Note: the PDK is modified. The flow below ran on ASAP7 with modified .lib files, in which the cells' delays, pin capacitances and power were randomly rescaled. The results are therefore not those of the original ASAP7. The other PDK files (.lef, .gds, wire RC) are unchanged.

<file path="config.mk">
export PLATFORM = asap7
export DESIGN_NAME = hazard_ctrl
export DESIGN_NICKNAME = d
export VERILOG_FILES = /design/src/rtl/hazard_ctrl.sv
export SDC_FILE = /design/constraint.sdc
export NUM_CORES = 1
export LEC_CHECK = 0
export BUFFER_PORTS_ARGS = -buffer_cell BUFx2_ASAP7_75t_R
export CELL_PAD_IN_SITES_DETAIL_PLACEMENT = 1
export CELL_PAD_IN_SITES_GLOBAL_PLACEMENT = 1
export CORE_ASPECT_RATIO = 1.5
export CORE_MARGIN = 2.5
export CORE_UTILIZATION = 41
export CORNER = WC
export DETAILED_ROUTE_END_ITERATION = 6
export GPL_TIMING_DRIVEN = 1
export PLACE_DENSITY_LB_ADDON = 0.3
export SYNTH_ARGS = -nofsm -noshare
export SYNTH_HDL_FRONTEND = slang
export SYNTH_SLANG_ARGS = --single-unit
export WC_NLDM_LIB_FILES = /design/modified/asap7sc7p5t_AO_RVT_SS_nldm_211120.lib /design/modified/asap7sc7p5t_INVBUF_RVT_SS_nldm_220122.lib /design/modified/asap7sc7p5t_OA_RVT_SS_nldm_211120.lib /design/modified/asap7sc7p5t_SIMPLE_RVT_SS_nldm_211120.lib /design/modified/asap7sc7p5t_SEQ_RVT_SS_nldm_220123.lib
</file>
<file path="constraint.sdc">
# times in ps, capacitances in fF
create_clock -name clk -period 1030 [get_ports clk]
set_input_delay 51.5 -clock clk [delete_from_list [all_inputs] [get_ports clk]]
set_output_delay 51.5 -clock clk [all_outputs]
set_load 5 [all_outputs]
</file>
<file path="src/rtl/hazard_ctrl.sv">
`default_nettype none
// ============================================================================
// Module   : hazard_ctrl
// Purpose  : RV32I pipeline hazard/sequencing controller: scoreboard stalls,
//            redirect squash and ECALL/EBREAK drain-to-halt.
// Revision : 1.0  initial release
// ============================================================================
module hazard_ctrl #(
    parameter int WIDTH        = 32,
    parameter int FLUSH_CYCLES = 2
) (
    input  logic             clk,
    input  logic             reset,
    input  logic             id_valid,
    input  logic [4:0]       id_rs1_sel,
    input  logic [4:0]       id_rs2_sel,
    input  logic [4:0]       id_rd_sel,
    input  logic             id_uses_rs1,
    input  logic             id_uses_rs2,
    input  logic             id_wb_en,
    input  logic             id_env,
    input  logic             ex_redirect,
    input  logic [WIDTH-1:0] ex_target,
    input  logic             wb_valid,
    input  logic [4:0]       wb_rd_sel,
    input  logic             mem_busy,
    output logic             halt_if,
    output logic             halt_id,
    output logic             flush_id,
    output logic             pc_redirect_en,
    output logic [WIDTH-1:0] pc_redirect,
    output logic [31:0]      pending,
    output logic             halted,
    output logic [31:0]      stall_count
);

    typedef enum logic [1:0] {
        S_RUN    = 2'd0,
        S_FLUSH  = 2'd1,
        S_DRAIN  = 2'd2,
        S_HALTED = 2'd3
    } state_t;

    localparam logic [2:0] c_CNT_INIT = 3'(FLUSH_CYCLES - 1);

    state_t      r_state, w_state_next;
    logic [2:0]  r_cnt, w_cnt_next;
    logic [31:0] r_pending, w_pending_next;
    logic [31:0] r_stall_count;
    logic [31:0] w_clr, w_set, w_busy;
    logic        w_run, w_hz, w_stall, w_issue, w_redirect;

    // Writeback clears in the same cycle so a waiting reader sees it at once.
    assign w_clr  = wb_valid ? (32'd1 << wb_rd_sel) : 32'd0;
    assign w_busy = r_pending & ~w_clr;

    assign w_hz = id_valid & (
                  (id_uses_rs1 & (id_rs1_sel != 5'd0) & w_busy[id_rs1_sel]) |
                  (id_uses_rs2 & (id_rs2_sel != 5'd0) & w_busy[id_rs2_sel]) |
                  (id_wb_en    & (id_rd_sel  != 5'd0) & w_busy[id_rd_sel]));

    assign w_run      = (r_state == S_RUN);
    assign w_stall    = w_run & (w_hz | mem_busy);
    assign w_issue    = w_run & id_valid & ~w_stall & ~ex_redirect & ~id_env;
    assign w_redirect = ex_redirect & (r_state != S_HALTED);

    assign w_set = (w_issue & id_wb_en & (id_rd_sel != 5'd0)) ? (32'd1 << id_rd_sel) : 32'd0;

    always_comb begin
        w_pending_next    = (r_pending & ~w_clr) | w_set;
        w_pending_next[0] = 1'b0;
    end

    always_comb begin
        w_state_next = r_state;
        w_cnt_next   = r_cnt;
        if (w_redirect) begin
            // Also cancels a drain: the env instruction was on the wrong path.
            w_state_next = S_FLUSH;
            w_cnt_next   = c_CNT_INIT;
        end else begin
            case (r_state)
                S_RUN: begin
                    if (id_valid & id_env)
                        w_state_next = S_DRAIN;
                end
                S_FLUSH: begin
                    if (r_cnt == 3'd0)
                        w_state_next = S_RUN;
                    else
                        w_cnt_next = r_cnt - 3'd1;
                end
                S_DRAIN: begin
                    if (w_pending_next == 32'd0)
                        w_state_next = S_HALTED;
                end
                default: w_state_next = S_HALTED;
            endcase
        end
    end

    always_ff @(posedge clk) begin
        if (reset) begin
            r_state       <= S_RUN;
            r_cnt         <= 3'd0;
            r_pending     <= 32'd0;
            r_stall_count <= 32'd0;
        end else begin
            r_state   <= w_state_next;
            r_cnt     <= w_cnt_next;
            r_pending <= w_pending_next;
            if (w_stall && (r_stall_count != 32'hFFFF_FFFF))
                r_stall_count <= r_stall_count + 32'd1;
        end
    end

    assign halt_if        = w_stall | (r_state == S_DRAIN) | (r_state == S_HALTED);
    assign halt_id        = halt_if;
    // A stall also bubbles EX while decode holds its instruction.
    assign flush_id       = ex_redirect | w_stall | (r_state != S_RUN);
    assign pc_redirect_en = w_redirect;
    assign pc_redirect    = w_redirect ? ex_target : '0;
    assign pending        = r_pending;
    assign halted         = (r_state == S_HALTED);
    assign stall_count    = r_stall_count;

endmodule
`default_nettype wire

</file>
<file path="asap7_excerpts/config.mk">
# Excerpt of asap7/config.mk
# A value set with ?= is a default, which the design's own settings replace.
export DONT_USE_CELLS          = *x1p*_ASAP7* *xp*_ASAP7*
export DONT_USE_CELLS          += SDF* ICG*
export IO_PLACER_H             ?= M4
export IO_PLACER_V             ?= M5
export PLACE_DENSITY ?= 0.60
export MIN_ROUTING_LAYER       ?= M2
export MIN_CLK_ROUTING_LAYER   ?= M4
export MAX_ROUTING_LAYER       ?= M7
</file>
<file path="asap7_excerpts/tech.lef">
# Excerpt of asap7/lef/asap7_tech_1x_201209.lef
LAYER M1
  TYPE ROUTING ;
  DIRECTION VERTICAL ;
  PITCH 0.036 ;
  WIDTH 0.018 ;
END M1
LAYER M2
  TYPE ROUTING ;
  DIRECTION HORIZONTAL ;
  WIDTH 0.018 ;
  PITCH 0.045 0.036 ;
END M2
LAYER M3
  TYPE ROUTING ;
  DIRECTION VERTICAL ;
  PITCH 0.036 ;
  WIDTH 0.018 ;
END M3
LAYER M4
  TYPE ROUTING ;
  DIRECTION HORIZONTAL ;
  PITCH 0.048 ;
  WIDTH 0.024 ;
END M4
LAYER M5
  TYPE ROUTING ;
  DIRECTION VERTICAL ;
  PITCH 0.048 ;
  WIDTH 0.024 ;
END M5
LAYER M6
  TYPE ROUTING ;
  DIRECTION HORIZONTAL ;
  PITCH 0.064 ;
  WIDTH 0.032 ;
END M6
LAYER M7
  TYPE ROUTING ;
  DIRECTION VERTICAL ;
  PITCH 0.064 ;
  WIDTH 0.032 ;
  TYPE ROUTING ;
  DIRECTION VERTICAL ;
END M7
# Excerpt of asap7/lef/asap7sc7p5t_28_R_1x_220121a.lef
SITE asap7sc7p5t
  CLASS CORE ;
  SIZE 0.054 BY 0.270 ;
END asap7sc7p5t
</file>
<file path="asap7_excerpts/setRC.tcl">
# Excerpt of asap7/setRC.tcl
# Resistance in kohm and capacitance in fF, per um of wire. Final timing uses extracted values instead.
set_layer_rc -layer M2 -resistance 4.62311E-02 -capacitance 1.84542E-01
set_layer_rc -layer M3 -resistance 3.63251E-02 -capacitance 1.53955E-01
set_layer_rc -layer M4 -resistance 2.03083E-02 -capacitance 1.89434E-01
set_layer_rc -layer M5 -resistance 1.93005E-02 -capacitance 1.71593E-01
set_layer_rc -layer M6 -resistance 1.18619E-02 -capacitance 1.76146E-01
set_layer_rc -layer M7 -resistance 1.25311E-02 -capacitance 1.47030E-01
set_wire_rc -signal -resistance 3.23151E-02 -capacitance 1.73323E-01
set_wire_rc -clock -resistance 5.13971E-02 -capacitance 1.44549E-01
</file>
<file path="asap7_excerpts/modified/cells.lib">
/* Modified .lib (not the original ASAP7 values) */
/* An excerpt, not the whole library; the values are the modified ones that the flow read. Cells:
   for some kinds of gate, the type with the most total area after synthesis of the first run. It
   also covers part of the worst setup path after synthesis of the first run. Delay tables are given
   for some arcs of that path, cut to the rows and columns near its slews and loads. Further tables
   are examples, with their first few index points only. Units and nominal conditions, the same in
   each file, are given once. Everything else is left out. */
/* /design/modified/asap7sc7p5t_AO_RVT_SS_nldm_211120.lib (modified) */
library (asap7sc7p5t_AO_RVT_SS_nldm_211120) {
  delay_model : table_lookup;
  capacitive_load_unit (1,ff);
  leakage_power_unit : "1pW";
  time_unit : "1ps";
  voltage_unit : "1V";
  nom_voltage : 0.63;
  lu_table_template (delay_template_7x7_x1) {
    variable_1 : input_net_transition;
    variable_2 : total_output_net_capacitance;
  }
  cell (AO31x2_ASAP7_75t_R) {
    area : 0.23328;
    pin (Y) {
      direction : output;
      function : "(A1 * A2 * A3) + (B)";
      timing () {
        related_pin : "A2";
        timing_sense : positive_unate;
        timing_type : combinational;
        cell_fall (delay_template_7x7_x1) {
          index_1 ("10, 20, 40");
          index_2 ("1.44, 2.88");
          values ( \
            "24.7218, 28.5576", \
            "26.801, 30.627", \
            "30.6351, 34.4863" \
          );
        }
      }
    }
    pin (A1) {
      direction : input;
      capacitance : 0.901868;
      rise_capacitance : 0.894282;
      fall_capacitance : 0.901868;
    }
    pin (A2) {
      direction : input;
      capacitance : 0.837946;
      rise_capacitance : 0.837946;
      fall_capacitance : 0.835882;
    }
    pin (A3) {
      direction : input;
      capacitance : 0.829736;
      rise_capacitance : 0.829736;
      fall_capacitance : 0.825666;
    }
    pin (B) {
      direction : input;
      capacitance : 0.756114;
      rise_capacitance : 0.756114;
      fall_capacitance : 0.755744;
    }
  }
  cell (AOI21x1_ASAP7_75t_R) {
    area : 0.11664;
    leakage_power () {
      value : 1826.86;
    }
    pin (Y) {
      direction : output;
      function : "(!A1 * !B) + (!A2 * !B)";
    }
    pin (A1) {
      direction : input;
      capacitance : 0.905916;
      rise_capacitance : 0.898313;
      fall_capacitance : 0.905916;
    }
    pin (A2) {
      direction : input;
      capacitance : 0.77911;
      rise_capacitance : 0.77911;
      fall_capacitance : 0.777131;
    }
    pin (B) {
      direction : input;
      capacitance : 0.938388;
      rise_capacitance : 0.938388;
      fall_capacitance : 0.936531;
    }
  }
}
/* /design/modified/asap7sc7p5t_INVBUF_RVT_SS_nldm_220122.lib (modified) */
library (asap7sc7p5t_INVBUF_RVT_SS_nldm_211120) {
  lu_table_template (delay_template_7x7_x1) {
    variable_1 : input_net_transition;
    variable_2 : total_output_net_capacitance;
  }
  power_lut_template (power_template_7x7_x1) {
    variable_1 : input_transition_time;
    variable_2 : total_output_net_capacitance;
  }
  cell (BUFx2_ASAP7_75t_R) {
    area : 0.0729;
    leakage_power () {
      value : 1848.18;
    }
    pin (Y) {
      direction : output;
      function : "A";
    }
    pin (A) {
      direction : input;
      capacitance : 0.400135;
      rise_capacitance : 0.400135;
      fall_capacitance : 0.400036;
    }
  }
  cell (BUFx6f_ASAP7_75t_R) {
    area : 0.1458;
    pin (Y) {
      direction : output;
      function : "A";
      timing () {
        related_pin : "A";
        timing_sense : positive_unate;
        timing_type : combinational;
        cell_fall (delay_template_7x7_x1) {
          index_1 ("5, 10");
          index_2 ("2.88, 5.76");
          values ( \
            "23.2004, 26.5484", \
            "25.0718, 28.3567" \
          );
        }
      }
    }
    pin (A) {
      direction : input;
      capacitance : 0.8842;
      rise_capacitance : 0.8842;
      fall_capacitance : 0.883236;
    }
  }
  cell (INVx1_ASAP7_75t_R) {
    area : 0.04374;
    leakage_power () {
      value : 558.655;
    }
    pin (Y) {
      direction : output;
      function : "!A";
      timing () {
        related_pin : "A";
        timing_sense : negative_unate;
        timing_type : combinational;
        cell_rise (delay_template_7x7_x1) {
          index_1 ("5, 10, 20");
          index_2 ("0.72, 1.44, 2.88");
          values ( \
            "11.3271, 16.6706, 27.2217", \
            "13.3443, 18.7246, 29.2879", \
            "17.3394, 22.8328, 33.4198" \
          );
        }
      }
      internal_power () {
        related_pin : "A";
        rise_power (power_template_7x7_x1) {
          index_1 ("5, 10, 20");
          index_2 ("0.72, 1.44");
          values ( \
            "0.097796, 0.0993057", \
            "0.0950004, 0.0971522", \
            "0.091797, 0.0932848" \
          );
        }
      }
    }
    pin (A) {
      direction : input;
      capacitance : 0.578766;
      rise_capacitance : 0.578766;
      fall_capacitance : 0.578112;
    }
  }
}
/* /design/modified/asap7sc7p5t_OA_RVT_SS_nldm_211120.lib (modified) */
library (asap7sc7p5t_OA_RVT_SS_nldm_211120) {
  lu_table_template (delay_template_7x7_x1) {
    variable_1 : input_net_transition;
    variable_2 : total_output_net_capacitance;
  }
  cell (OA211x2_ASAP7_75t_R) {
    area : 0.11664;
    pin (Y) {
      direction : output;
      function : "(A1 * B * C) + (A2 * B * C)";
      timing () {
        related_pin : "A1";
        timing_sense : positive_unate;
        timing_type : combinational;
        cell_fall (delay_template_7x7_x1) {
          index_1 ("5, 10");
          index_2 ("1.44, 2.88");
          values ( \
            "57.0367, 64.1674", \
            "58.4589, 65.601" \
          );
        }
      }
    }
    pin (A1) {
      direction : input;
      capacitance : 0.352964;
      rise_capacitance : 0.351042;
      fall_capacitance : 0.352964;
    }
    pin (A2) {
      direction : input;
      capacitance : 0.375494;
      rise_capacitance : 0.375494;
      fall_capacitance : 0.375143;
    }
    pin (B) {
      direction : input;
      capacitance : 0.284655;
      rise_capacitance : 0.284655;
      fall_capacitance : 0.280749;
    }
    pin (C) {
      direction : input;
      capacitance : 0.292622;
      rise_capacitance : 0.292622;
      fall_capacitance : 0.28725;
    }
  }
  cell (OA21x2_ASAP7_75t_R) {
    area : 0.10206;
    leakage_power () {
      value : 1946.63;
    }
    pin (Y) {
      direction : output;
      function : "(A1 * B) + (A2 * B)";
    }
    pin (A1) {
      direction : input;
      capacitance : 0.400144;
      rise_capacitance : 0.396498;
      fall_capacitance : 0.400144;
    }
    pin (A2) {
      direction : input;
      capacitance : 0.423481;
      rise_capacitance : 0.423481;
      fall_capacitance : 0.422873;
    }
    pin (B) {
      direction : input;
      capacitance : 0.414654;
      rise_capacitance : 0.414654;
      fall_capacitance : 0.409927;
    }
  }
}
/* /design/modified/asap7sc7p5t_SIMPLE_RVT_SS_nldm_211120.lib (modified) */
library (asap7sc7p5t_SIMPLE_RVT_SS_nldm_211120) {
  lu_table_template (delay_template_7x7_x1) {
    variable_1 : input_net_transition;
    variable_2 : total_output_net_capacitance;
  }
  power_lut_template (power_template_7x7_x1) {
    variable_1 : input_transition_time;
    variable_2 : total_output_net_capacitance;
  }
  cell (AND2x2_ASAP7_75t_R) {
    area : 0.08748;
    leakage_power () {
      value : 1987.44;
    }
    pin (Y) {
      direction : output;
      function : "(A * B)";
      internal_power () {
        related_pin : "B";
        rise_power (power_template_7x7_x1) {
          index_1 ("5, 10");
          index_2 ("1.44, 2.88, 5.76");
          values ( \
            "0.165229, 0.172429, 0.178822", \
            "0.163208, 0.169931, 0.1765" \
          );
        }
      }
    }
    pin (A) {
      direction : input;
      capacitance : 0.443021;
      rise_capacitance : 0.443021;
      fall_capacitance : 0.432782;
    }
    pin (B) {
      direction : input;
      capacitance : 0.485484;
      rise_capacitance : 0.484989;
      fall_capacitance : 0.485484;
    }
  }
  cell (AND4x1_ASAP7_75t_R) {
    area : 0.10206;
    pin (Y) {
      direction : output;
      function : "(A * B * C * D)";
      timing () {
        related_pin : "B";
        timing_sense : positive_unate;
        timing_type : combinational;
        cell_fall (delay_template_7x7_x1) {
          index_1 ("40, 80, 160");
          index_2 ("0.72, 1.44");
          values ( \
            "47.0046, 52.8295", \
            "58.8891, 64.967", \
            "73.85, 80.5072" \
          );
        }
      }
    }
    pin (A) {
      direction : input;
      capacitance : 0.54753;
      rise_capacitance : 0.546879;
      fall_capacitance : 0.54753;
    }
    pin (B) {
      direction : input;
      capacitance : 0.505832;
      rise_capacitance : 0.505832;
      fall_capacitance : 0.497111;
    }
    pin (C) {
      direction : input;
      capacitance : 0.502236;
      rise_capacitance : 0.502236;
      fall_capacitance : 0.491998;
    }
    pin (D) {
      direction : input;
      capacitance : 0.521216;
      rise_capacitance : 0.521216;
      fall_capacitance : 0.509654;
    }
  }
  cell (NAND2x1_ASAP7_75t_R) {
    area : 0.08748;
    leakage_power () {
      value : 1091.29;
    }
    pin (Y) {
      direction : output;
      function : "(!A) + (!B)";
      timing () {
        related_pin : "A";
        timing_sense : negative_unate;
        timing_type : combinational;
        cell_rise (delay_template_7x7_x1) {
          index_1 ("5, 10");
          index_2 ("0.72, 1.44");
          values ( \
            "12.2279, 16.1052", \
            "13.5711, 17.4817" \
          );
        }
      }
    }
    pin (A) {
      direction : input;
      capacitance : 0.850907;
      rise_capacitance : 0.850907;
      fall_capacitance : 0.821026;
    }
    pin (B) {
      direction : input;
      capacitance : 0.850488;
      rise_capacitance : 0.850404;
      fall_capacitance : 0.850488;
    }
  }
  cell (NOR2x1_ASAP7_75t_R) {
    area : 0.08748;
    leakage_power () {
      value : 811.518;
    }
    pin (Y) {
      direction : output;
      function : "(!A * !B)";
      timing () {
        related_pin : "A";
        timing_sense : negative_unate;
        timing_type : combinational;
        cell_rise (delay_template_7x7_x1) {
          index_1 ("5, 10, 20");
          index_2 ("0.72, 1.44, 2.88");
          values ( \
            "18.6859, 24.917, 37.2433", \
            "20.8729, 27.1503, 39.5272", \
            "24.6589, 30.9832, 43.4354" \
          );
        }
      }
    }
    pin (A) {
      direction : input;
      capacitance : 0.73336;
      rise_capacitance : 0.712212;
      fall_capacitance : 0.73336;
    }
    pin (B) {
      direction : input;
      capacitance : 0.74541;
      rise_capacitance : 0.74541;
      fall_capacitance : 0.744066;
    }
  }
  cell (OR2x2_ASAP7_75t_R) {
    area : 0.08748;
    pin (Y) {
      direction : output;
      function : "(A) + (B)";
      timing () {
        related_pin : "A";
        timing_sense : positive_unate;
        timing_type : combinational;
        cell_fall (delay_template_7x7_x1) {
          index_1 ("5, 10, 20");
          index_2 ("1.44, 2.88, 5.76");
          values ( \
            "46.4814, 53.3087, 64.6083", \
            "48.289, 55.1523, 66.4458", \
            "51.6295, 58.4905, 69.7728" \
          );
        }
      }
    }
    pin (A) {
      direction : input;
      capacitance : 0.335854;
      rise_capacitance : 0.329897;
      fall_capacitance : 0.335854;
    }
    pin (B) {
      direction : input;
      capacitance : 0.345643;
      rise_capacitance : 0.345643;
      fall_capacitance : 0.344929;
    }
  }
  cell (OR3x1_ASAP7_75t_R) {
    area : 0.08748;
    leakage_power () {
      value : 1369.98;
    }
    pin (Y) {
      direction : output;
      function : "(A) + (B) + (C)";
    }
    pin (A) {
      direction : input;
      capacitance : 0.389917;
      rise_capacitance : 0.389917;
      fall_capacitance : 0.389392;
    }
    pin (B) {
      direction : input;
      capacitance : 0.362741;
      rise_capacitance : 0.358059;
      fall_capacitance : 0.362741;
    }
    pin (C) {
      direction : input;
      capacitance : 0.363111;
      rise_capacitance : 0.356768;
      fall_capacitance : 0.363111;
    }
  }
  cell (OR4x1_ASAP7_75t_R) {
    area : 0.10206;
    pin (Y) {
      direction : output;
      function : "(A) + (B) + (C) + (D)";
      timing () {
        related_pin : "C";
        timing_sense : positive_unate;
        timing_type : combinational;
        cell_fall (delay_template_7x7_x1) {
          index_1 ("20, 40");
          index_2 ("1.44, 2.88, 5.76");
          values ( \
            "85.16, 98.389, 120.293", \
            "89.6823, 102.927, 124.811" \
          );
        }
      }
    }
    pin (A) {
      direction : input;
      capacitance : 0.393331;
      rise_capacitance : 0.393331;
      fall_capacitance : 0.391331;
    }
    pin (B) {
      direction : input;
      capacitance : 0.362015;
      rise_capacitance : 0.357472;
      fall_capacitance : 0.362015;
    }
    pin (C) {
      direction : input;
      capacitance : 0.359156;
      rise_capacitance : 0.353542;
      fall_capacitance : 0.359156;
    }
    pin (D) {
      direction : input;
      capacitance : 0.372712;
      rise_capacitance : 0.365857;
      fall_capacitance : 0.372712;
    }
  }
  cell (OR5x1_ASAP7_75t_R) {
    area : 0.11664;
    pin (Y) {
      direction : output;
      function : "(A) + (B) + (C) + (D) + (E)";
      timing () {
        related_pin : "D";
        timing_sense : positive_unate;
        timing_type : combinational;
        cell_fall (delay_template_7x7_x1) {
          index_1 ("20, 40");
          index_2 ("0.72, 1.44, 2.88");
          values ( \
            "95.134, 104.416, 119.074", \
            "99.4462, 108.72, 123.368" \
          );
        }
      }
    }
    pin (A) {
      direction : input;
      capacitance : 0.342971;
      rise_capacitance : 0.342971;
      fall_capacitance : 0.341493;
    }
    pin (B) {
      direction : input;
      capacitance : 0.308665;
      rise_capacitance : 0.304237;
      fall_capacitance : 0.308665;
    }
    pin (C) {
      direction : input;
      capacitance : 0.307568;
      rise_capacitance : 0.301804;
      fall_capacitance : 0.307568;
    }
    pin (D) {
      direction : input;
      capacitance : 0.308477;
      rise_capacitance : 0.301688;
      fall_capacitance : 0.308477;
    }
    pin (E) {
      direction : input;
      capacitance : 0.334886;
      rise_capacitance : 0.327394;
      fall_capacitance : 0.334886;
    }
  }
  cell (TIELOx1_ASAP7_75t_R) {
    area : 0.04374;
    leakage_power () {
      value : 2.16296;
    }
    pin (L) {
      direction : output;
      function : "0";
    }
  }
  cell (XNOR2x2_ASAP7_75t_R) {
    area : 0.16038;
    leakage_power () {
      value : 2427.17;
    }
    pin (Y) {
      direction : output;
      function : "(A * B) + (!A * !B)";
      timing () {
        related_pin : "A";
        timing_sense : positive_unate;
        timing_type : combinational;
        when : "B";
        cell_rise (delay_template_7x7_x1) {
          index_1 ("5, 10");
          index_2 ("1.44, 2.88, 5.76");
          values ( \
            "40.9269, 48.48, 61.5304", \
            "42.6254, 50.1811, 63.2328" \
          );
        }
      }
    }
    pin (A) {
      direction : input;
      capacitance : 0.830016;
      rise_capacitance : 0.829267;
      fall_capacitance : 0.830016;
    }
    pin (B) {
      direction : input;
      capacitance : 0.790088;
      rise_capacitance : 0.790088;
      fall_capacitance : 0.711756;
    }
  }
}
/* /design/modified/asap7sc7p5t_SEQ_RVT_SS_nldm_220123.lib (modified) */
library (asap7sc7p5t_SEQ_RVT_SS_nldm_220123) {
  lu_table_template (delay_template_7x7) {
    variable_1 : input_net_transition;
    variable_2 : total_output_net_capacitance;
  }
  power_lut_template (passive_power_template_7x1) {
    variable_1 : input_transition_time;
  }
  cell (DFFHQNx1_ASAP7_75t_R) {
    area : 0.2916;
    leakage_power () {
      value : 2833.42;
    }
    pin (QN) {
      direction : output;
      function : "IQN";
      timing () {
        related_pin : "CLK";
        timing_sense : non_unate;
        timing_type : rising_edge;
        cell_rise (delay_template_7x7) {
          index_1 ("5, 10");
          index_2 ("0.72, 1.44, 2.88");
          values ( \
            "64.071, 71.1773, 82.8135", \
            "65.7515, 72.8529, 84.4947" \
          );
        }
      }
    }
    pin (CLK) {
      direction : input;
      capacitance : 0.393041;
      rise_capacitance : 0.392979;
      fall_capacitance : 0.393041;
      internal_power () {
        when : "(!D * !QN)";
        fall_power (passive_power_template_7x1) {
          index_1 ("5, 10");
          values ( \
            "0.595719, 0.592943" \
          );
        }
      }
    }
    pin (D) {
      direction : input;
      capacitance : 0.461759;
      rise_capacitance : 0.461759;
      fall_capacitance : 0.456418;
    }
    ff (IQN,IQNN) {
      clocked_on : "CLK";
      next_state : "!D";
    }
  }
}
</file>
Results with the modified .lib:
== Word-level counts from Yosys, hierarchy flattened ==
Index checks and enable logic that the tools add are counted.

* Register bits: 69
* Input bits: 62
* Output and inout port bits: 101
* Logic and storage cells: 87

* Add/subtract/negate cells: 2
* Order comparisons: 3
* Eq/ne operators: 12
* Shift operators: 2
* Multiplexer cells: 17
* Bitwise logic cells: 30
* Reductions and logical operators: 14

{| class="wikitable"
|+ Operators by type and width
! kind !! count
|-
| $mux W32 || 3
|-
| $shl A1 B5 Y32 const A || 2
|-
| $add A32 B1 Y32 const B || 1
|-
| $and A32 B32 Y32 || 1
|-
| $logic_not A32 Y1 || 1
|-
| $ne A32 B32 Y1 const B || 1
|-
| $not A32 Y32 || 1
|-
| $or A32 B32 Y32 || 1
|-
| $lt A5 B6 Y1 const B || 3
|-
| $and A1 B1 Y1 || 16
|-
| $bmux W1 S5 || 3
|-
| $reduce_bool A5 Y1 || 3
|-
| $ne A2 B2 Y1 const B || 4
|-
| $mux W1 || 7
|-
| $or A1 B1 Y1 || 7
|-
| $mux W2 || 3
|-
| $ne A3 B3 Y1 const B || 2
|-
| $pmux W2 S3 || 1
|-
| $reduce_and A3 Y1 || 2
|-
| $eq A2 B2 Y1 const B || 2
|-
| $not A1 Y1 || 4
|-
| $reduce_and A2 Y1 || 2
|-
| $reduce_bool A2 Y1 || 2
|-
| $logic_not A3 Y1 || 1
|-
| other kinds (7) || 7
|}

== Longest topological paths before layout ==
Gate-level depths: netlist of the first run.

* Depth in word-level cells: 24
* Gate-level depth with buffers: 16
* Depth with buffers taken out: 11

== Worst setup path before layout of the first run ==
OpenSTA, ideal clock, no wires.

* Path kind: input-to-reg
* Start: input wb_rd_sel[1]
* End: register r_state[0]
* Library setup time: 8.5 ps
* Data arrival time: 798.6 ps
* Data required time: 1021.5 ps
* Path slack: 222.9 ps
* Cell stages on the path: 12
* Path buffers: 1
* Path through: BUFx6f > OR2x2 > OR5x1 > AND3x1 > OR5x1 > AO31x2 > OA211x2 > OR4x1 > OR5x1 > AND4x1 > OR3x1 > AND2x4

* Longest elaborated chain between the ends: 23
* Elaborated cells between the ends (all ways): 29
* Classes of those cells: eq/ne (1); shift (1); mux (8); bitwise (17); reduce/logical (2)

{| class="wikitable"
|+ Ends and longest elaborated chain
! element !! line !! text
|-
| start: declaration || 25 || <nowiki>input logic [4:0] wb_rd_sel,</nowiki>
|-
| $shl A1 B5 Y32 * || 54 || <nowiki>assign w_clr = wb_valid ? (32'd1 << wb_rd_sel) : 32'd0;</nowiki>
|-
| $mux W32 * || 54 ||
|-
| $not A32 Y32 * || 55, 70 ||
|-
| $and A32 B32 Y32 * || 55, 70 ||
|-
| $bmux W1 S5, on equally long branches || 58, 59 ||
|-
| $mux W1, on equally long branches || 58, 59 ||
|-
| $and A1 B1 Y1, on equally long branches || 58, 59 ||
|-
| $or A1 B1 Y1 || 58 || <nowiki>(id_uses_rs1 & (id_rs1_sel != 5'd0) & w_busy[id_rs1_sel]) |</nowiki>
|-
| [... 4 more ...] || - ||
|-
| $not A1 Y1 || 64 || <nowiki>assign w_issue = w_run & id_valid & ~w_stall & ~ex_redirect & ~id_env;</nowiki>
|-
| $and A1 B1 Y1 (3 in series) || 64 ||
|-
| $and A1 B1 Y1 (2 in series) || 67 || <nowiki>assign w_set = (w_issue & id_wb_en & (id_rd_sel != 5'd0)) ? (32'd1 << id_rd_sel) : 32'd0;</nowiki>
|-
| $mux W32 || 67 ||
|-
| $or A32 B32 Y32 * || 70 || <nowiki>w_pending_next = (r_pending & ~w_clr) | w_set;</nowiki>
|-
| $logic_not A32 Y1 * || 94 || <nowiki>if (w_pending_next == 32'd0)</nowiki>
|-
| $ne A3 B3 Y1 (no line) * || - ||
|-
| $reduce_and A3 Y1 (no line) * || - ||
|-
| end signal: assignment || 109 || <nowiki>r_state <= w_state_next;</nowiki>
|-
| end: declaration || 46 || <nowiki>state_t r_state, w_state_next;</nowiki>
|}

Mark *: on every way between the ends. The rest lies on a longest branch, timed or not. The select of a mux whose other input is x is not followed.
A chain may end at the register's enable or synchronous reset.

== Worst setup path after layout of the first run ==
* Start: input wb_rd_sel[0]
* End: output flush_id

* Longest elaborated chain between the ends: 14
* Elaborated cells between the ends (all ways): 20
* Classes of those cells: shift (1); mux (7); bitwise (12)

{| class="wikitable"
|+ Ends and longest elaborated chain
! element !! line !! text
|-
| $shl A1 B5 Y32 * || 54 ||
|-
| $mux W32 * || 54 ||
|-
| $not A32 Y32 * || 55 || <nowiki>assign w_busy = r_pending & ~w_clr;</nowiki>
|-
| $and A32 B32 Y32 * || 55 ||
|-
| $bmux W1 S5, on equally long branches || 58, 59 ||
|-
| $mux W1, on equally long branches || 58, 59 ||
|-
| $and A1 B1 Y1, on equally long branches || 58, 59 ||
|-
| $or A1 B1 Y1 || 58 ||
|-
| $or A1 B1 Y1 * || 59 || <nowiki>(id_uses_rs2 & (id_rs2_sel != 5'd0) & w_busy[id_rs2_sel]) |</nowiki>
|-
| $and A1 B1 Y1 * || 57 || <nowiki>assign w_hz = id_valid & (</nowiki>
|-
| $or A1 B1 Y1 * || 63 || <nowiki>assign w_stall = w_run & (w_hz | mem_busy);</nowiki>
|-
| $and A1 B1 Y1 * || 63 ||
|-
| $or A1 B1 Y1 * (2 in series) || 120 || <nowiki>assign flush_id = ex_redirect | w_stall | (r_state != S_RUN);</nowiki>
|-
| end: declaration || 29 || <nowiki>output logic flush_id,</nowiki>
|}

Marked as above.

== Cells and area after synthesis of the first run, for the excerpt's cell types ==
{| class="wikitable"
|+ Cells by type
! cell !! count !! area of all instances (um^2)
|-
| DFFHQNx1 || 68 || 19.829
|-
| AND2x2 || 74 || 6.474
|-
| INVx1 || 103 || 4.505
|-
| BUFx2 || 53 || 3.864
|-
| NOR2x1 || 43 || 3.762
|-
| OR3x1 || 43 || 3.762
|-
| AOI21x1 || 31 || 3.616
|-
| NAND2x1 || 38 || 3.324
|-
| OA21x2 || 32 || 3.266
|-
| OR4x1 || 26 || 2.654
|-
| AND4x1 || 20 || 2.041
|-
| OR2x2 || 18 || 1.575
|-
| OA211x2 || 13 || 1.516
|-
| OR5x1 || 13 || 1.516
|-
| XNOR2x2 || 7 || 1.123
|-
| AO31x2 || 4 || 0.933
|-
| BUFx6f || 1 || 0.146
|-
| TIELOx1 || 1 || 0.044
|-
| other types (20) || 148 || 17.306
|-
| total || 736 || 81.254
|}

== Slew, load and delay along the worst setup path after synthesis of the first run ==
OpenSTA, ideal clock, no wires.

* Path kind: input-to-reg
* Arrival at the input port: 51.5 ps

{| class="wikitable"
|+ Arcs
! cell !! arc !! edge in and out !! input slew (ps) !! fanout !! load (fF) !! arc delay (ps)
|-
| BUFx6f || A -> Y || fall -> fall || 0.0 || 9 || 5.05 || 23.9
|-
| OR2x2 || A -> Y || fall -> fall || 15.7 || 3 || 1.07 || 48.4
|-
| OR5x1 || E -> Y || fall -> fall || 20.7 || 2 || 1.35 || 104.8
|-
| AND3x1 || B -> Y || fall -> fall || 43.5 || 1 || 0.33 || 44.3
|-
| OR5x1 || E -> Y || fall -> fall || 15.8 || 1 || 0.84 || 97.0
|-
| AO31x2 || A2 -> Y || fall -> fall || 35.9 || 1 || 0.35 || 27.0
|-
| OA211x2 || A1 -> Y || fall -> fall || 7.6 || 2 || 1.09 || 56.1
|-
| OR4x1 || C -> Y || fall -> fall || 26.6 || 3 || 1.48 || 87.0
|-
| OR5x1 || D -> Y || fall -> fall || 39.8 || 2 || 1.27 || 106.5
|-
| AND4x1 || B -> Y || fall -> fall || 42.4 || 1 || 0.36 || 44.8
|-
| OR3x1 || C -> Y || fall -> fall || 14.3 || 1 || 0.92 || 61.2
|-
| AND2x4 || A -> Y || fall -> fall || 27.6 || 1 || 0.46 || 46.1
|}

* Data arrival time: 798.6 ps
* Data required time: 1021.5 ps
* Path slack: 222.9 ps

Results with the modified .lib:
==> run metrics, run 1 <==
Final Hold Vio Count=0; Async SR Flop Fraction=0%; max_cap viols=0; most frequent cell after synthesis=INVx1; die footprint=366.8 µm²; count of input and output buffers=161; Slew Limit Fails=0; Psw=0.03960 mW; CTS clk-pin slew, worst paths=30 ps; core region area=194.7 µm²; Clock Skew=5.962 ps; post-synthesis instance total=736; top-area cell type share of the netlist area=24.40%; Synth Cell Area=81.25 µm²; synthesis-to-layout area growth=15.31%; critical path type=input pin to primary output; Initial DRC Count=279; setup TNS=0 ps; Vias/cell=7.358; Max transition margin=26.75%; syn nets=798; DRT Pass-1 Iters=4; Chip Height=22.24 µm; worst slew pin tran=234.4 ps; largest net degree at the start of global routing=40; internal power=0.1108 mW; Detailed Route WL=2843 µm; synth warn=1; Syn Area/Cell=0.1104 µm²; Num CTS Buffers=9; RSZ-0062 raised after global routing=no; cell area after layout=93.69 µm²; final setup margin=139.3 ps; min Tclk post-route=890.7 ps; clock sink count=68; share of cells above drive strength 1=39.70%; ANT cells=0; average routed wire per standard cell=2.901 µm; Final Cycle Share=86.47%; number of gates resized after CTS=0; Comb power frac=22.5%; Seq pwr share=54.6%; CTS tree=built; Critical Path RT=979 ps; Clock Tree Root=BUFx4; number of nets in the layout=912; count of final setup violators=0; overall routing resource usage=9.083%; Placed Area=92.32 µm²; PwrDens=1618 nW/µm²; Hold Buf Count CTS=0; post-CTS setup buffers=0; vias=7211; # rows=63; FMAX=1123 MHz; Final ANT Viol Nets=0; #FFs+latches synth=68; Clock Path Buffers=2; Clock Latency Late Sink=87 ps; DRC violations left=0; largest cells by area after synthesis=DFFHQNx1 24%, AND2x2 8.0%, INVx1 5.5%, BUFx2 4.8%, NOR2x1 4.6%; Ports=163; register area share after synthesis=24.40%; vias in the first global route=7185; Starting Density=41.73%; dpl hpwl=2421 µm; Clock power frac=22.9%; Synth area leader=DFFHQNx1; maximum vdd ir drop=0.5990 mV; status=complete, no violations; global-route wire length before repair=4134 µm; GRT Residual Overflow=0; final total power=0.1516 mW; Worst Path Arrival=839 ps; CTS H-tree lvls=3; Net Sw Frac=26.13%; Static Leak=1134 nW; Worst Setup End Kind=primary output; Hold WS=13.42 ps; DP Worst Slack=128.5 ps; Worst Path Max Fanout=16; top cells by count, synth=103 x INVx1, 74 x AND2x2, 68 x DFFHQNx1; CP Launch Type=input pin; placer congestion estimate=0.6025; Chip Width=16.49 µm; worst min-delay path category=input pin to register; Main synth FF type=DFFHQNx1; post-synth cell types=38
## power by group through the flow
stage | Sequential, mW | Combinational, mW | Clock, mW
2_1_floorplan | 0.0855 | 0.0259 | 0
3_3_place_gp | 0.0859 | 0.0334 | 0
3_5_place_dp | 0.0859 | 0.0338 | 0
4_1_cts | 0.0828 | 0.0339 | 0.0356
5_1_grt | 0.0827 | 0.0352 | 0.0375
6_report | 0.0828 | 0.0340 | 0.0348
## cell type report
cell class,count,area [µm²]
Clock buffer,11,1.064
Multi-Input combinational cell,504,52.34
Tie cell,1,0.04374
Inverter,103,4.520
Tap cell,126,3.674
Sequential cell,68,19.83
Timing Repair Buffer,163,11.91
Clock inverter,4,0.3062
Fill cell,1459,101.0
## critical path, stage by stage
cell     delay, ps
BUFx2           44
OR2x2           62
OR5x1          117
AND3x1          50
OR5x1          100
AO31x2          28
OA211x2         60
OR4x1           96
AOI21x1         66
AND4x1          96
INVx1           21
BUFx2           44
## cell families (layout without fill, tap and decap cells)
logic type / count (synthesis) / count (layout) / synth area share (%)
buf+inv: 163 / 281 / 11.13
compound gates: 169 / 169 / 25.64
xor+xnor: 7 / 7 / 1.382
simple gates: 328 / 328 / 37.39
other cells: 1 / 1 / 0.05383
flops: 68 / 68 / 24.40
## flip-flops by register name (all words and copies together), names as in the netlist
name / flops
r_cnt: 3
pending: 31
stall_count: 32
r_state: 2
## final timing paths
kind	slack, ps	start	endpoint	depth (start not counted)
setup reg to reg	230	stall_count[20]	stall_count[3]	11
hold reg to reg	78	stall_count[31]	stall_count[31]	1
hold / removal	13	ex_redirect	r_state[1]	3
setup / recovery	139	wb_rd_sel[0]	flush_id	12
## cell usage in the layout, fill, tap and decap left out, types with 4 or more instances in the layout
cell type | Yosys | routed
AND2x2 | 74 | 74
AND3x1 | 39 | 39
AND4x1 | 20 | 20
AND5x1 | 8 | 8
AO21x1 | 28 | 28
AO221x1 | 19 | 19
AO31x2 | 4 | 4
AO32x1 | 5 | 5
AOI211x1 | 7 | 7
AOI21x1 | 31 | 31
BUFx2 | 53 | 163
BUFx4 | 0 | 9
DFFHQNx1 | 68 | 68
INVx1 | 103 | 102
NAND2x1 | 38 | 38
NOR2x1 | 43 | 43
OA211x2 | 13 | 13
OA21x2 | 32 | 32
OAI21x1 | 12 | 12
OR2x2 | 18 | 18
OR3x1 | 43 | 43
OR4x1 | 26 | 26
OR5x1 | 13 | 13
XNOR2x2 | 7 | 7
## stage by stage
stage                     utilization [%]  instances
after floorplan                         -        736
after global placement              47.41        965
after detailed placement            47.41        965
after CTS                           48.11        980
after global routing                48.11        980
final                               48.11        980
## per-layer routing
metal	GRT usage, %	wire, µm	vias up
M7	0	0	-
M6	0	0	0
M5	4.717	228	0
M4	3.822	277	135
M3	20.88	1540	436
M2	14.34	797	3856
M1	-	-	2784
No activity file was read; power rests on OpenSTA's default activity.
==> run 2: changes to the inputs <==
--- a/config.mk
+++ b/config.mk
@@ -6,11 +6,10 @@
 export NUM_CORES = 1
 export LEC_CHECK = 0
 export BUFFER_PORTS_ARGS = -buffer_cell BUFx2_ASAP7_75t_R
-export CELL_PAD_IN_SITES_DETAIL_PLACEMENT = 1
-export CELL_PAD_IN_SITES_GLOBAL_PLACEMENT = 1
+export CAP_MARGIN = 40
 export CORE_ASPECT_RATIO = 1.5
 export CORE_MARGIN = 2.5
-export CORE_UTILIZATION = 41
+export CORE_UTILIZATION = 45
 export CORNER = WC
 export DETAILED_ROUTE_END_ITERATION = 6
 export GPL_TIMING_DRIVEN = 1
Results with the modified .lib:
==> run 2 against run 1 <==
Maximum frequency is 2.2% higher; critical path depth stayed put; combinational power hardly changed; sequential cell count stayed put; via count is 0.36% higher; final area hardly changed; clock-buffer cell count is 2 lower; global-route usage is 0.40 points lower; sequential power hardly changed; register-to-register slack better by 11 ps; critical endpoint unchanged.
==> run metrics, run 2 (synthesis results as in run 1) <==
status=complete, no violations (unchanged); Clock Path Buffers=2 (unchanged); GRT Residual Overflow=0 (unchanged); Clock Skew=6.503 ps (was 5.962 ps); Vias/cell=7.415 (was 7.358); reg2reg end=stall_count[3] (unchanged); vias in the first global route=6730 (was 7185); Chip Width=15.97 µm (was 16.49 µm); filler cell count in the final layout=1023 (was 1459); Slew Limit Fails=0 (unchanged); FMAX=1147 MHz (was 1123 MHz); Clock Latency Late Sink=89 ps (was 87 ps); Critical Path RT=979 ps (about the same); CTS tree=built (unchanged); Worst Path Max Fanout=16 (unchanged); Starting Density=45.98% (was 41.73%); maximum vdd ir drop=0.6210 mV (was 0.5990 mV); Final Cycle Share=84.65% (was 86.47%); Reg2Reg Depth=11 (unchanged); final total power=0.1532 mW (was 0.1516 mW); Worst Path Arrival=820 ps (was 839 ps); commonest non-fill, non-tap cell in the layout=BUFx2 (unchanged); count of input and output buffers=161 (unchanged); Clock Tree Root=BUFx4 (unchanged); Num CTS Buffers=9 (unchanged); most frequent cells in the layout=161 x BUFx2, 102 x INVx1, 74 x AND2x2 (was 163 x BUFx2, 102 x INVx1, 74 x AND2x2); share of cells above drive strength 1=39.84% (was 39.70%); DRT Pass-1 Iters=4 (unchanged); PwrDens=1635 nW/µm² (was 1618 nW/µm²); WHS Endpoint=r_state[1] (unchanged); min Tclk post-route=871.9 ps (was 890.7 ps); DRC violations left=0 (unchanged); worst r2r src=stall_count[20] (unchanged); global-route wire length before repair=3770 µm (was 4134 µm); synthesis-to-layout area growth=15.34% (was 15.31%); core region area=176.7 µm² (was 194.7 µm²); vias=7237 (was 7211); hold_sp=ex_redirect (unchanged); number of nets in the layout=913 (was 912); critical path type=input pin to primary output (unchanged); ANT cells=0 (unchanged); count of final setup violators=0 (unchanged); Hold Buf Count CTS=0 (unchanged); post-layout util=53.04% (was 48.11%); R2R setup slack=242 ps (was 230 ps); Initial DRC Count=254 (was 279); Ports=163 (unchanged); die footprint=342.7 µm² (was 366.8 µm²); Worst Setup End Kind=primary output (unchanged); clock sink count=68 (unchanged); Detailed Route WL=2571 µm (was 2843 µm); CTS clk-pin slew, worst paths=32 ps (was 30 ps); Final ANT Viol Nets=0 (unchanged); Max transition margin=29.75% (was 26.75%); worst slew pin tran=224.8 ps (was 234.4 ps); number of gates resized after CTS=0 (unchanged); Final Hold Vio Count=0 (unchanged); worst min-delay path category=input pin to register (unchanged); placer congestion estimate=0.5992 (was 0.6025); largest net degree at the start of global routing=40 (unchanged); setup TNS=0 ps (unchanged); Largest register FFs=32 (unchanged); CP Launch Type=input pin (unchanged); Hold Path Depth=3 (unchanged); Static Leak=1137 nW (was 1134 nW); overall routing resource usage=8.680% (was 9.083%); post-CTS setup buffers=0 (unchanged); RSZ-0062 raised after global routing=no (unchanged); # rows=60 (was 63); Chip Height=21.46 µm (was 22.24 µm); Worst setup startpoint=wb_rd_sel[0] (unchanged); dpl hpwl=2158 µm (was 2421 µm); average routed wire per standard cell=2.634 µm (was 2.901 µm); CTS H-tree lvls=3 (unchanged); max_cap viols=0 (unchanged)
==> run 2: cell types whose count changed in the layout (fill, tap and decap cells not counted), sizes merged <==
cell,before,now
INV,107,110
BUF,174,173
==> run 2: routing by layer <==
metal	vias to the layer above	wire (µm)	share of wire, %	track usage [%]
M3	551	1332	52	19.31
M5	0	234	9.1	4.885
M7	-	0	0	0
M6	0	0	0	0
M2	3745	724	28	13.94
M4	154	280	11	4.012
M1	2787	-	-	-
==> run 2: cell type report <==
class	instances	area, µm²	area share, %
inverters	103	4.520	4.823
well taps	120	3.499	3.734
tie cells	1	0.04374	0.04667
clock inverters	7	0.5686	0.6067
flip-flops and latches	68	19.83	21.16
multi-input cells	504	52.34	55.85
clock buffers	9	0.9185	0.9801
repair buffers	164	12.00	12.80
==> run 2: how the worst max path moves through the flow <==
stage | end | cells after the start
2_1_floorplan | r_state[0] | 12
3_3_place_gp | stall_count[15] | 12
3_5_place_dp | stall_count[15] | 12
4_1_cts | flush_id | 12
5_1_grt | flush_id | 12
6_report | flush_id | 12
==> run 2: report_power, final <==
part / switching [mW] / internal, mW
clock network: 0.0222 / 0.0145
registers: 0.000674 / 0.0818
logic: 0.0186 / 0.0143
total: 0.0415 / 0.111
==> run 2: critical path: stages <==
cell	delay [ps]
BUFx2	44
NOR2x1	69
AND4x1	104
NOR3x1	44
OR4x1	81
AND4x1	42
OA33x2	71
OR4x1	95
AOI21x1	67
AND4x1	87
INVx1	18
BUFx2	43
==> run 2: stage by stage <==
| stage | hold WS [ps] | cell area [µm²] | setup WS [ps] | instances |
|---|---|---|---|---|
| 2_1_floorplan | 69.80 | 81.25 | 222.9 | 736 |
| 3_3_place_gp | 75.96 | 92.23 | 141.9 | 960 |
| 3_5_place_dp | 74.54 | 92.23 | 138.9 | 960 |
| 4_1_cts | 7.269 | 93.72 | 164.0 | 976 |
| 5_1_grt | 7.071 | 93.72 | 132.1 | 976 |
| 6_report | 9.563 | 93.72 | 158.1 | 976 |
==> run 3: changes to the inputs <==
==> constraint.sdc (replaced) <==
# times in ps, capacitances in fF
create_clock -name clk -period 722 [get_ports clk]
set_input_delay 36.1 -clock clk [delete_from_list [all_inputs] [get_ports clk]]
set_output_delay 36.1 -clock clk [all_outputs]
set_load 5 [all_outputs]
Results with the modified .lib:
==> run 3 against run 2 <==
The run now ends with setup timing unresolved; critical endpoint unchanged; non-clock buffer count up 140; register-to-register slack worse by 240 ps; sequential cell count unchanged; sequential power up 43%; die area unchanged; critical path depth up 1.
==> run metrics, run 3 (synthesis results as in run 1) <==
CTS tree=built (unchanged); Slew Limit Fails=0 (unchanged); hold_sp=id_rd_sel[4] (was ex_redirect); Ports=163 (unchanged); critical-path cell list=BUFx12f, OR2x2, OR5x1, AND3x1, OR5x1, AO31x2, OA211x2, OR4x1, AOI21x1, BUFx6f, AND4x1, INVx1, BUFx6f (was BUFx2, NOR2x1, AND4x1, NOR3x1, OR4x1, AND4x1, OA33x2, OR4x1, AOI21x1, AND4x1, INVx1, BUFx2); synthesis-to-layout area growth=33.03% (was 15.34%); GRT Residual Overflow=0 (unchanged); Reg2Reg Depth=16 (was 11); Bufs and invs on worst path=4 (was 3); die footprint=342.7 µm² (unchanged); worst min-delay path category=input pin to register (unchanged); vias in the first global route=7422 (was 6730); CP max stage cell=OR5x1 (was AND4x1); final setup margin=-22.41 ps (was 158.1 ps); Chip Width=15.97 µm (unchanged); RSZ-0062 raised after global routing=yes (was no); commonest non-fill, non-tap cell in the layout=BUFx2 (unchanged); reg2reg end=stall_count[6] (was stall_count[3]); status=complete, but fails checks (was complete, no violations); CTS H-tree lvls=3 (unchanged); share of cells above drive strength 1=50.20% (was 39.84%); Final ANT Viol Nets=0 (unchanged); worst r2r src=pending[23] (was stall_count[20]); DRC violations left=0 (unchanged); Starting Density=45.98% (unchanged); Comb power frac=25.2% (was 22.1%); FMAX=1343 MHz; placer congestion estimate=0.6357 (was 0.5992); Detailed Route WL=2735 µm (was 2571 µm); core region area=176.7 µm² (unchanged); worst slew pin tran=255.1 ps (was 224.8 ps); dpl hpwl=2321 µm (was 2158 µm); vias=7893 (was 7237); Final Hold Vio Count=0 (unchanged); most frequent cells in the layout=157 x BUFx2, 131 x BUFx3, 94 x INVx1 (was 161 x BUFx2, 102 x INVx1, 74 x AND2x2); Hold Path Depth=3 (unchanged); DP Worst Slack=-88.17 ps (was 138.9 ps); Vias/cell=7.073 (was 7.415); Worst Path Arrival=708 ps (was 820 ps); failing checks=setup timing; ANT cells=0 (unchanged); # rows=60 (unchanged); Clock Tree Root=BUFx4 (unchanged); Chip Height=21.46 µm (unchanged); final total power=0.2307 mW (was 0.1532 mW); largest net degree at the start of global routing=40 (unchanged); Worst Path Max Fanout=3 (was 16); global-route wire length before repair=3993 µm (was 3770 µm); min Tclk post-route=744.4 ps; Clock power frac=23.7% (was 24.0%); CP Launch Type=input pin (unchanged); maximum vdd ir drop=0.8242 mV (was 0.6210 mV); Num CTS Buffers=9 (unchanged); Static Leak=1496 nW (was 1137 nW); max_cap viols=0 (unchanged); WHS Endpoint=pending[10] (was r_state[1]); count of final setup violators=4 (was 0); Initial DRC Count=259 (was 254); count of input and output buffers=161 (unchanged); number of nets in the layout=1053 (was 913); Max transition margin=20.28% (was 29.75%); average routed wire per standard cell=2.451 µm (was 2.634 µm); filler cell count in the final layout=972 (was 1023); Critical Path RT=686 ps (was 979 ps); Psw=0.06080 mW (was 0.04152 mW); R2R setup slack=-3 ps (was 242 ps); PwrDens=2134 nW/µm² (was 1635 nW/µm²); overall routing resource usage=9.125% (was 8.680%); Clock Skew=7.569 ps (was 6.503 ps); Seq pwr share=51.1% (was 53.9%); internal power=0.1684 mW (was 0.1106 mW); Largest register FFs=32 (unchanged); critical path's top delay family=simple AND/OR/NAND/NOR gates (unchanged); Largest stage delay, worst path=103 ps (was 104 ps); Worst Setup End Kind=primary output (unchanged); critical path type=input pin to primary output (unchanged); Net Sw Frac=26.36% (was 27.10%); Clock Latency Late Sink=89 ps (about the same); Final Cycle Share=103.1%; Clock Path Buffers=2 (unchanged); clock sink count=68 (unchanged); DRT Pass-1 Iters=4 (unchanged); CTS clk-pin slew, worst paths=36 ps (was 32 ps)
run 3: final cells by class:
cell class | instances | area [µm²] | area share [%]
clock inverters | 5 | 0.4082 | 0.3777
flip-flops and latches | 68 | 19.83 | 18.34
repair buffers | 304 | 25.47 | 23.56
clock buffers | 11 | 1.152 | 1.066
multi-input cells | 504 | 53.04 | 49.07
well taps | 120 | 3.499 | 3.237
inverters | 103 | 4.651 | 4.303
tie cells | 1 | 0.04374 | 0.04046
run 3: power groups by stage:
stage	registers [mW]	logic [mW]	clock network [mW]
final	0.118	0.0582	0.0547
after global placement	0.122	0.0554	0
after detailed placement	0.122	0.0555	0
after CTS	0.118	0.0564	0.0549
after floorplan	0.122	0.0375	0
after global routing	0.118	0.0601	0.0573
run 3: worst max-delay path by stage:
| stage | start | to | slack, ps | cells after the start |
|---|---|---|---|---|
| global placement | wb_rd_sel[1] | stall_count[3] | -85 | 13 |
| floorplan | wb_rd_sel[1] | r_state[0] | -36 | 12 |
| global route | pending[23] | flush_id | -33 | 12 |
| CTS | pending[23] | flush_id | -24 | 12 |
| finish | wb_rd_sel[1] | flush_id | -22 | 13 |
| detailed placement | wb_rd_sel[1] | stall_count[3] | -88 | 13 |
run 3: layer usage:
layer  GRT usage, %  vias to the layer above  routed length, µm
M4            3.788                      160                284
M2            14.74                     4135                791
M6                0                        0                  0
M7                0                        -                  0
M5            4.897                        0                247
M1                -                     3067                  -
M3            20.74                      531               1411
run 3: timing repair:
item,in CTS,in global routing
pin swaps,6,19
resized for setup,4,18
hold buffers,1,0
endpoints found under the hold margin,1,0
setup buffers,2,5
setup endpoints to repair,3,7
run 3: tightest hold or removal path, cell delays in order:
cell and delay [ps]:
BUFx2 39, OR3x1 43, AOI21x1 12
run 3: per-stage QoR:
stage / cell area (µm²) / cells / utilization (%) / hold slack [ps] / setup TNS (ps)
5_1_grt: 108.1 / 1116 / 61.17 / 17.80 / -154.0
4_1_cts: 107.1 / 1112 / 60.61 / 16.50 / -29.64
3_3_place_gp: 105.2 / 1093 / 59.53 / 73.37 / -2462
2_1_floorplan: 82.60 / 736 / - / 59.29 / -196.2
6_report: 108.1 / 1116 / 61.17 / 19.74 / -70.29
3_5_place_dp: 105.2 / 1093 / 59.53 / 74.84 / -2684
